`config.mk`:
```
export PLATFORM = ihp-sg13g2
export DESIGN_NAME = spi_dac_slave_rx
export DESIGN_NICKNAME = d
export VERILOG_FILES = /design/src/rtl/spi_dac_pkg.sv /design/src/rtl/sync_ff.sv /design/src/rtl/spi_dac_slave_rx.sv
export SDC_FILE = /design/constraint.sdc
export NUM_CORES = 1
export LEC_CHECK = 0
export ABC_AREA = 1
export BUFFER_PORTS_ARGS = -buffer_cell sg13g2_buf_2
export CAP_MARGIN = 20
export CORE_ASPECT_RATIO = 2
export CORE_MARGIN = 20
export CORE_UTILIZATION = 40
export CTS_CLUSTER_SIZE = 7
export DETAILED_ROUTE_END_ITERATION = 6
export PLACE_DENSITY = 0.62
export SYNTH_ARGS = -nofsm -noshare
export SYNTH_HDL_FRONTEND = slang
export SYNTH_SLANG_ARGS = --single-unit
```
`constraint.sdc`:
```
create_clock -name clk -period 2 [get_ports clk]
set_clock_uncertainty 0.05 [all_clocks]
set_input_delay 0.1 -clock clk [delete_from_list [all_inputs] [get_ports clk]]
set_output_delay 0.1 -clock clk [all_outputs]
set_load 0.1 [all_outputs]
```
`src/rtl/spi_dac_pkg.sv`:
```
// Shared definitions for the SPI DAC slave receiver.
//   DAC_FRAME_BITS : default frame length (sck falling edges per valid frame)
//   state_e        : receiver FSM states
//   CFG_*          : bit positions inside dac_cfg (frame bits [15:12])
package spi_dac_pkg;

  localparam int unsigned DAC_FRAME_BITS = 16;

  typedef enum logic [1:0] {
    WAIT_IDLE = 2'd0,
    IDLE      = 2'd1,
    SHIFT     = 2'd2,
    END       = 2'd3
  } state_e;

  localparam int unsigned CFG_AB   = 3;
  localparam int unsigned CFG_BUF  = 2;
  localparam int unsigned CFG_GA   = 1;
  localparam int unsigned CFG_SHDN = 0;

endpackage

```
`src/rtl/sync_ff.sv`:
```
// Multi-flop synchronizer for one asynchronous input.
//   clk, rst : system clock, synchronous active-high reset
//   d        : asynchronous input
//   q        : synchronized output (STAGES flops deep)
// Every stage resets to RST_VAL so the output starts at the line's idle level.
module sync_ff #(
  parameter int unsigned STAGES  = 2,
  parameter logic        RST_VAL = 1'b0
) (
  input  logic clk,
  input  logic rst,
  input  logic d,
  output logic q
);

  logic [STAGES-1:0] sync_q;
  logic [STAGES-1:0] sync_d;

  always_comb begin
    sync_d    = sync_q;
    sync_d[0] = d;
    for (int unsigned i = 1; i < STAGES; i++) begin
      sync_d[i] = sync_q[i-1];
    end
  end

  always_ff @(posedge clk) begin
    if (rst) begin
      sync_q <= {STAGES{RST_VAL}};
    end else begin
      sync_q <= sync_d;
    end
  end

  assign q = sync_q[STAGES-1];

endmodule

```
`src/rtl/spi_dac_slave_rx.sv`:
```
// SPI slave receiver for a 12-bit DAC command word (mode 0, MSB first).
//   clk, rst         : system clock, synchronous active-high reset
//   cs_n, sck, mosi  : asynchronous SPI inputs from the master
//   dac_data [11:0]  : frame bits [11:0] of the last valid frame
//   dac_cfg  [3:0]   : frame bits [15:12] of the last valid frame (AB, BUF, GA, SHDN)
//   frame_valid      : one-clk pulse when a frame of exactly FRAME_BITS bits is accepted
//   frame_err        : one-clk pulse when a malformed frame is discarded
//   busy             : high while shifting a frame
module spi_dac_slave_rx
  import spi_dac_pkg::*;
#(
  parameter int unsigned FRAME_BITS  = DAC_FRAME_BITS,
  parameter int unsigned SYNC_STAGES = 2
) (
  input  logic        clk,
  input  logic        rst,
  input  logic        cs_n,
  input  logic        sck,
  input  logic        mosi,
  output logic [11:0] dac_data,
  output logic [3:0]  dac_cfg,
  output logic        frame_valid,
  output logic        frame_err,
  output logic        busy
);

  localparam logic [4:0] COUNT_MAX = 5'd17;
  localparam logic [4:0] FRAME_CNT = 5'(FRAME_BITS);
  // Cycles cs_n must read high before leaving WAIT_IDLE. Must exceed the
  // synchronizer depth so the reset-forced idle level flushing out of the
  // chain cannot fake a cs_n falling edge mid-frame.
  localparam logic [4:0] SETTLE    = 5'(SYNC_STAGES + 1);

  logic cs_s, sck_s, mosi_s;

  sync_ff #(.STAGES(SYNC_STAGES), .RST_VAL(1'b1)) u_sync_cs (
    .clk(clk), .rst(rst), .d(cs_n), .q(cs_s)
  );
  sync_ff #(.STAGES(SYNC_STAGES), .RST_VAL(1'b0)) u_sync_sck (
    .clk(clk), .rst(rst), .d(sck), .q(sck_s)
  );
  sync_ff #(.STAGES(SYNC_STAGES), .RST_VAL(1'b0)) u_sync_mosi (
    .clk(clk), .rst(rst), .d(mosi), .q(mosi_s)
  );

  state_e      state_q, state_d;
  logic        cs_prev_q, cs_prev_d;
  logic        sck_prev_q, sck_prev_d;
  logic [15:0] shift_q, shift_d;
  logic [4:0]  count_q, count_d;
  logic        pend_q, pend_d;
  logic [11:0] dac_data_q, dac_data_d;
  logic [3:0]  dac_cfg_q, dac_cfg_d;
  logic        frame_valid_q, frame_valid_d;
  logic        frame_err_q, frame_err_d;
  logic        busy_q, busy_d;

  logic cs_rise, cs_fall, sck_fall;

  assign cs_rise  =  cs_s  & ~cs_prev_q;
  assign cs_fall  = ~cs_s  &  cs_prev_q;
  assign sck_fall = ~sck_s &  sck_prev_q;

  always_comb begin
    state_d       = state_q;
    cs_prev_d     = cs_s;
    sck_prev_d    = sck_s;
    shift_d       = shift_q;
    count_d       = count_q;
    pend_d        = 1'b0;
    dac_data_d    = dac_data_q;
    dac_cfg_d     = dac_cfg_q;
    frame_valid_d = 1'b0;
    frame_err_d   = 1'b0;

    case (state_q)
      WAIT_IDLE: begin
        // The bit counter doubles as the cs_n-high settle timer here.
        if (cs_s) begin
          if (count_q == SETTLE) begin
            state_d = IDLE;
            count_d = '0;
          end else begin
            count_d = count_q + 5'd1;
          end
        end else begin
          count_d = '0;
        end
      end
      IDLE: begin
        if (cs_fall || pend_q) begin
          state_d = SHIFT;
          shift_d = '0;
          count_d = '0;
        end
      end
      SHIFT: begin
        if (sck_fall) begin
          shift_d = {shift_q[14:0], mosi_s};
          if (count_q != COUNT_MAX) begin
            count_d = count_q + 5'd1;
          end
        end
        // Uses shift_d/count_d so a bit arriving with the cs_n rise counts.
        if (cs_rise) begin
          state_d = END;
          if (count_d == FRAME_CNT) begin
            dac_cfg_d     = shift_d[15:12];
            dac_data_d    = shift_d[11:0];
            frame_valid_d = 1'b1;
          end else begin
            frame_err_d   = 1'b1;
          end
        end
      end
      END: begin
        state_d = IDLE;
        // A new frame starting during END is remembered for IDLE.
        pend_d  = cs_fall;
      end
      default: state_d = WAIT_IDLE;
    endcase

    busy_d = (state_d == SHIFT);
  end

  always_ff @(posedge clk) begin
    if (rst) begin
      state_q       <= WAIT_IDLE;
      cs_prev_q     <= 1'b1;
      sck_prev_q    <= 1'b0;
      shift_q       <= '0;
      count_q       <= '0;
      pend_q        <= 1'b0;
      dac_data_q    <= '0;
      dac_cfg_q     <= '0;
      frame_valid_q <= 1'b0;
      frame_err_q   <= 1'b0;
      busy_q        <= 1'b0;
    end else begin
      state_q       <= state_d;
      cs_prev_q     <= cs_prev_d;
      sck_prev_q    <= sck_prev_d;
      shift_q       <= shift_d;
      count_q       <= count_d;
      pend_q        <= pend_d;
      dac_data_q    <= dac_data_d;
      dac_cfg_q     <= dac_cfg_d;
      frame_valid_q <= frame_valid_d;
      frame_err_q   <= frame_err_d;
      busy_q        <= busy_d;
    end
  end

  assign dac_data    = dac_data_q;
  assign dac_cfg     = dac_cfg_q;
  assign frame_valid = frame_valid_q;
  assign frame_err   = frame_err_q;
  assign busy        = busy_q;

endmodule

```
==> results.yml, run 1 <==
sta:
  hold_viol_final: 0
  drv_fanout: 0
  setup_viol_count_final: 0
  timing.max_slew.rel_slack_pct: 89.1
  highest_clock_rate_mhz: 639
  post-route-min-period_ns: 1.57
  setup_total_negative_slack_ns: 0
  grt_setup_unrepaired: "false"
  worstMarginPinSlew_ns: 0.273
  report.final.slew_viol_count: 0
  layout_worst_path_cycle_share_pct: 78.3
floorplan:
  initial_standard_cell_utilization_of_the_core_pct: 41.3
  die_y_um: 195
  tap_cells: 0
  std_cell_rows: 40
  dieArea_sq_um: 23000
  pin_count: 24
  core_ar_sq_um: 11700
  chipWidth_um: 118
placed_design:
  routabilityCongestion: 0.493
  place.detailed.hpwl_um: 6400
  number_of_buffer_cells_added_on_primary_ports: 23
  placed_area_sq_um: 5410
logic_synthesis:
  synth.distinct_cells: 26
  post-synth-top-area-fraction_pct: 51.7
  netlist.top_cell.by_area: "dfrbpq_1"
  yosysMostFrequentCell: "nand2_1"
  ys_seq_elements: 51
  synth-seq-area-share_pct: 51.7
  synth_common_cells: "nand2_1, dfrbpq_1, a21oi_1, nand2b_1, inv_1"
  netlist_top_cells_area: "dfrbpq_1, nand2_1, a21oi_1"
  postSynthCellCount: 314
  synth.avg_cell_area_sq_um: 15.4
  yosysWarningCount: 1
  synth_area_sq_um: 4830
  most_common_flop_cell_mapped_by_yosys: "dfrbpq_1"
routing:
  detail_route.wirelength.metal2_um: 4830
  routed-via-count: 2214
  dr.first_iter.drc_count: 186
  detailed_routing_iteration_count_for_the_pre_antenna_repair_pass: 4
  metal4_length_um: 171
  post_drt_wl_per_cell_um: 20.2
  detailroute.wirelength.metal3_um: 3240
  routed_via_density: 5.44
  drt.antenna.violating_nets: 0
  drc: 0
  drt_wl_total_um: 8240
clock_network:
  cts_hold_repair.buffers: 0
  cts_max_path_buffers: 2
  cts_tree: "built"
  ctsResizeCount: 0
  worst_skew_pair_later_pin_latency_ns: 0.18
  cts_buffer_count: 9
  clock-sinks: 51
  cts.root.buffer_cell: "buf_8"
  cts.clk_slew.worst_paths_ns: 0.03
  htree_levels: 3
  count_of_buffers_added_by_post_cts_timing_repair_for_setup: 0
grt:
  grt_max_degree: 9
  grt_first_pass_wirelength_um: 13400
  via_count_of_the_first_global_routing_pass: 2248
  grt_antenna_before_repair: 0
  final_global_route_overflow_total: 0
  grt_use_total_pct: 5.32
setup_path:
  timing.critical_path.to_type: "flop"
  worst-endpoint-required_ns: 2.01
  arrival_time_at_the_worst_endpoint_ns: 1.57
  critical_path_class: "reg2reg"
  worst_r2r_path_cells: 10
  critical_path_peak_fanout: 7
  crit_path_start_kind: "flop"
power_and_ir_drop:
  vdd_ir_drop_max_uv: 6200
  total_power_per_unit_cell_area_nw_per_um2: 422
  leakage_power_nw: 397
worst_hold_path:
  timing.hold.worst.class: "in2reg"
  worst_hold_path.num_cells: 2
cells_and_area:
  flow.area_growth_from_synthesis_pct: 16.9
  final_cell_area_sq_um: 5650
  nNetsFinal: 409
  post_route_cells_drive_above_1_share_pct: 13.8
  nFillCells: 723
  antenna_cells: 0
run_status:
  run_status: "finished, final reports clean"
job:
  max_cap_violations: 0
[report_power, final]
part / switching (mW) / internal [mW] / total, mW
sequential: 0.0327 / 1.44 / 1.47
clock: 0.256 / 0.338 / 0.595
combinational: 0.221 / 0.0947 / 0.316
[sequential cells by signal (all words and copies together) (netlist names)]
name	count
u_sync_cs.sync_q	2
sck_prev_q	1
count_q	5
u_sync_sck.sync_q	2
cs_prev_q	1
pend_q	1
u_sync_mosi.sync_q	2
dac_data	12
busy	1
shift_q	16
frame_err	1
state_q	2
frame_valid	1
dac_cfg	4
[critical path, stage by stage (launching register included)]
cell and delay, ns:
dfrbpq_1 0.25, nand2_2 0.10, nor2_2 0.08, nand3_1 0.11, nand3_1 0.08, nand2_1 0.07
nor2_2 0.10, nand3_1 0.20, buf_1 0.24, nand2b_2 0.05, nor2b_2 0.10
[logic make-up after synthesis]
logic type / Yosys count / share of synthesized area, %
buffers and inverters: 40 / 6.16
other: 1 / 0.150
AO/OA/AOI/OAI: 48 / 9.47
flip-flops: 51 / 51.7
AND/OR/NAND/NOR: 172 / 31.9
XOR/XNOR: 2 / 0.601
[layer usage]
layer	part of all wire (%)	track usage, %
Metal5	0	0
Metal4	2.1	0.142
Metal2	59	14.6
Metal3	39	7.44
[through the flow]
stage / hold WS, ns / utilization, % / setup slack (ns) / power, mW / std cells
6_report: 0.0246 / 48.3 / 0.435 / 2.38 / 407
5_1_grt: 0.00548 / 48.3 / 0.198 / 2.48 / 407
4_1_cts: 0.00757 / 48.3 / 0.399 / 2.40 / 407
3_5_place_dp: 0.206 / 46.3 / 0.414 / 1.79 / 393
3_3_place_gp: 0.199 / 46.3 / 0.456 / 1.79 / 393
2_1_floorplan: 0.140 / - / 0.707 / 1.71 / 364
[cell usage in the layout (no fill, tap or decap)]
master and n:
a21oi_1 33, a221oi_1 4, buf_1 26, buf_2 23
buf_8 9, dfrbpq_1 51, inv_1 23, inv_2 1
inv_4 1, nand2_1 61, nand2_2 2, nand2b_1 28
nand2b_2 9, nand3_1 12, nand4_1 16, nor2_1 16
nor2_2 2, nor2b_1 13, nor2b_2 9, nor3_1 3
nor4_1 1, o21ai_1 11, tiehi 51, xnor2_1 1
xor2_1 1
[final cells by class]
| cell class | count | area, sq um | area share [%] |
|---|---|---|---|
| tie | 51 | 370 | 6.55 |
| sequential | 51 | 2500 | 44.2 |
| inverter | 20 | 116 | 2.06 |
| clock inverter | 5 | 27.2 | 0.482 |
| timing repair buffer | 49 | 397 | 7.04 |
| clock buffer | 9 | 212 | 3.76 |
| multi-input combinational | 222 | 2030 | 35.9 |
[final timing paths]
kind | slack (ns) | to | from
max | 0.43 | dac_data[7] | count_q[1]
min reg2reg | 0.21 | u_sync_cs.sync_q[1] | u_sync_cs.sync_q[0]
max reg2reg | 0.43 | dac_data[7] | count_q[1]
min | 0.02 | u_sync_mosi.sync_q[0] | mosi
Note: power is estimated with default switching activity, not from simulation.
==> run 2, diff against run 1 <==
==> constraint.sdc (replaced) <==
create_clock -name clk -period 1.46 [get_ports clk]
set_clock_uncertainty 0.05 [all_clocks]
set_input_delay 0.073 -clock clk [delete_from_list [all_inputs] [get_ports clk]]
set_output_delay 0.073 -clock clk [all_outputs]
set_load 0.1 [all_outputs]
==> run 2 against run 1 <==
Clock-buffer cell count unchanged. Via count rose by 2.5%. Sequential share of layout area decreased by 1.0 points. Worst hold slack worse by 0.0023 ns. Cell area increased by 2.5%. Critical path depth fell by 1. Critical path type unchanged.
==> results.yml, run 2 (synthesis results as in run 1) <==
run_status:
  run_status: "finished, final reports clean"
cells_and_area:
  largest_register_ffs: 16
  final_cell_area_sq_um: 5790
  antenna_cells: 0
  regMostFlops: "shift_q"
  postLayoutCoreUtil_pct: 49.6
  post_route_cells_drive_above_1_share_pct: 16.5
  post_layout_nonfiller_instances: 417
  nNetsFinal: 419
  flow.area_growth_from_synthesis_pct: 19.9
  most_frequent_standard_cell_in_the_layout_excluding_fill_and_tap_cells: "nand2_1"
  layout_common_cells: "nand2_1, tiehi, dfrbpq_1"
clock_network:
  cts.root.buffer_cell: "buf_8"
  cts_tree: "built"
  cts.clk_slew.worst_paths_ns: 0.03
  clock-sinks: 51
  cts_buffer_count: 9
  htree_levels: 3
  worst_skew_pair_later_pin_latency_ns: 0.18
  cts_max_path_buffers: 2
sta:
  worstMarginPinSlew_ns: 0.243
  report.final.slew_viol_count: 0
  drv_fanout: 0
  fin_ws_ns: 0.0768
  timing.max_slew.rel_slack_pct: 90.3
  post-route-min-period_ns: 1.38
  setup_viol_count_final: 0
  hold_viol_final: 0
  layout_worst_path_cycle_share_pct: 94.7
  highest_clock_rate_mhz: 723
  timing.hold.ws_ns: 0.0223
  setup_total_negative_slack_ns: 0
floorplan:
  die_y_um: 195
  std_cell_rows: 40
  initial_standard_cell_utilization_of_the_core_pct: 41.3
  pin_count: 24
  core_ar_sq_um: 11700
  chipWidth_um: 118
  dieArea_sq_um: 23000
  tap_cells: 0
setup_path:
  worst-endpoint-required_ns: 1.47
  crit_path_start_kind: "flop"
  critical_path_class: "reg2reg"
  arrival_time_at_the_worst_endpoint_ns: 1.40
  critical_path_peak_fanout: 7
  timing.critical_path.to_type: "flop"
grt:
  grt_max_degree: 9
  grt_antenna_before_repair: 0
  via_count_of_the_first_global_routing_pass: 2232
  grt_use_total_pct: 5.35
  final_global_route_overflow_total: 0
  grt_first_pass_wirelength_um: 13400
placed_design:
  number_of_buffer_cells_added_on_primary_ports: 23
  placed_area_sq_um: 5470
  place.detailed.hpwl_um: 6540
  dp_worst_setup_slack_ns: 0.0552
  routabilityCongestion: 0.487
  placed_cells_incl_taps: 397
power_and_ir_drop:
  net_switching_power_mw: 0.707
  pwr-share-comb_pct: 14.3
  cellInternalPower_mw: 2.60
  leakage_power_nw: 387
  post-layout-total-power_mw: 3.31
  total_power_per_unit_cell_area_nw_per_um2: 571
  pwr-share-clk_pct: 24.6
  vdd_ir_drop_max_uv: 3970
  part_of_the_power_in_registers_pct: 61.1
  netSwitchingFraction_pct: 21.4
routing:
  detailroute.wirelength.metal3_um: 3180
  detailed_routing_iteration_count_for_the_pre_antenna_repair_pass: 5
  drc: 0
  detail_route.wirelength.metal2_um: 4810
  metal4_length_um: 432
  drt_wl_total_um: 8430
  post_drt_wl_per_cell_um: 20.2
  routed-via-count: 2269
  dr.first_iter.drc_count: 119
  routed_via_density: 5.44
  drt.antenna.violating_nets: 0
worst_hold_path:
  timing.hold.worst.class: "in2reg"
job:
  max_cap_violations: 0
[run 2: worst max-delay path, stage by stage (launching register included)]
cell      delay, ns
dfrbpq_2       0.22
nand2_2        0.10
xnor2_1        0.13
a21oi_1        0.11
nor2b_1        0.14
buf_2          0.14
buf_2          0.12
nand4_1        0.12
nand2_1        0.09
nor2b_2        0.04
[run 2: final timing paths]
kind | startpoint | end | slack, ns | cells past startpoint
hold / removal | rst | shift_q[15] | 0.02 | 2
setup / recovery | count_q[1] | dac_cfg[3] | 0.08 | 9
setup reg to reg | count_q[1] | dac_cfg[3] | 0.08 | 9
hold reg to reg | u_sync_mosi.sync_q[0] | u_sync_mosi.sync_q[1] | 0.21 | 1
[run 2: per-layer routing]
metal | GRT usage, % | share of wire (%) | vias up
Metal5 | 0 | 0 | -
Metal1 | - | - | 1223
Metal4 | 0 | 5.1 | 0
Metal3 | 7.22 | 38 | 58
Metal2 | 15.2 | 57 | 988
[run 2: power groups by stage]
stage / Sequential [mW] / Combinational [mW] / Clock [mW]
floorplan: 2.04 / 0.311 / 0
detailed placement: 2.03 / 0.454 / 0
global route: 2.03 / 0.527 / 0.883
CTS: 2.01 / 0.460 / 0.842
global placement: 2.03 / 0.444 / 0
finish: 2.02 / 0.471 / 0.814
[run 2: layout make-up]
class,instances,area [sq um]
clock buffers,9,212
multi-input cells,222,2030
clock inverters,5,27.2
flip-flops and latches,51,2500
fillers,732,5890
repair buffers,59,535
tie cells,51,370
inverters,20,116
[run 2: what timing repair did]
action / CTS / global route
resized for setup: 0 / 7
hold buffers: 3 / 0
setup endpoints to repair: 0 / 14
hold endpoints to repair: 3 / 0
setup buffers: 0 / 3
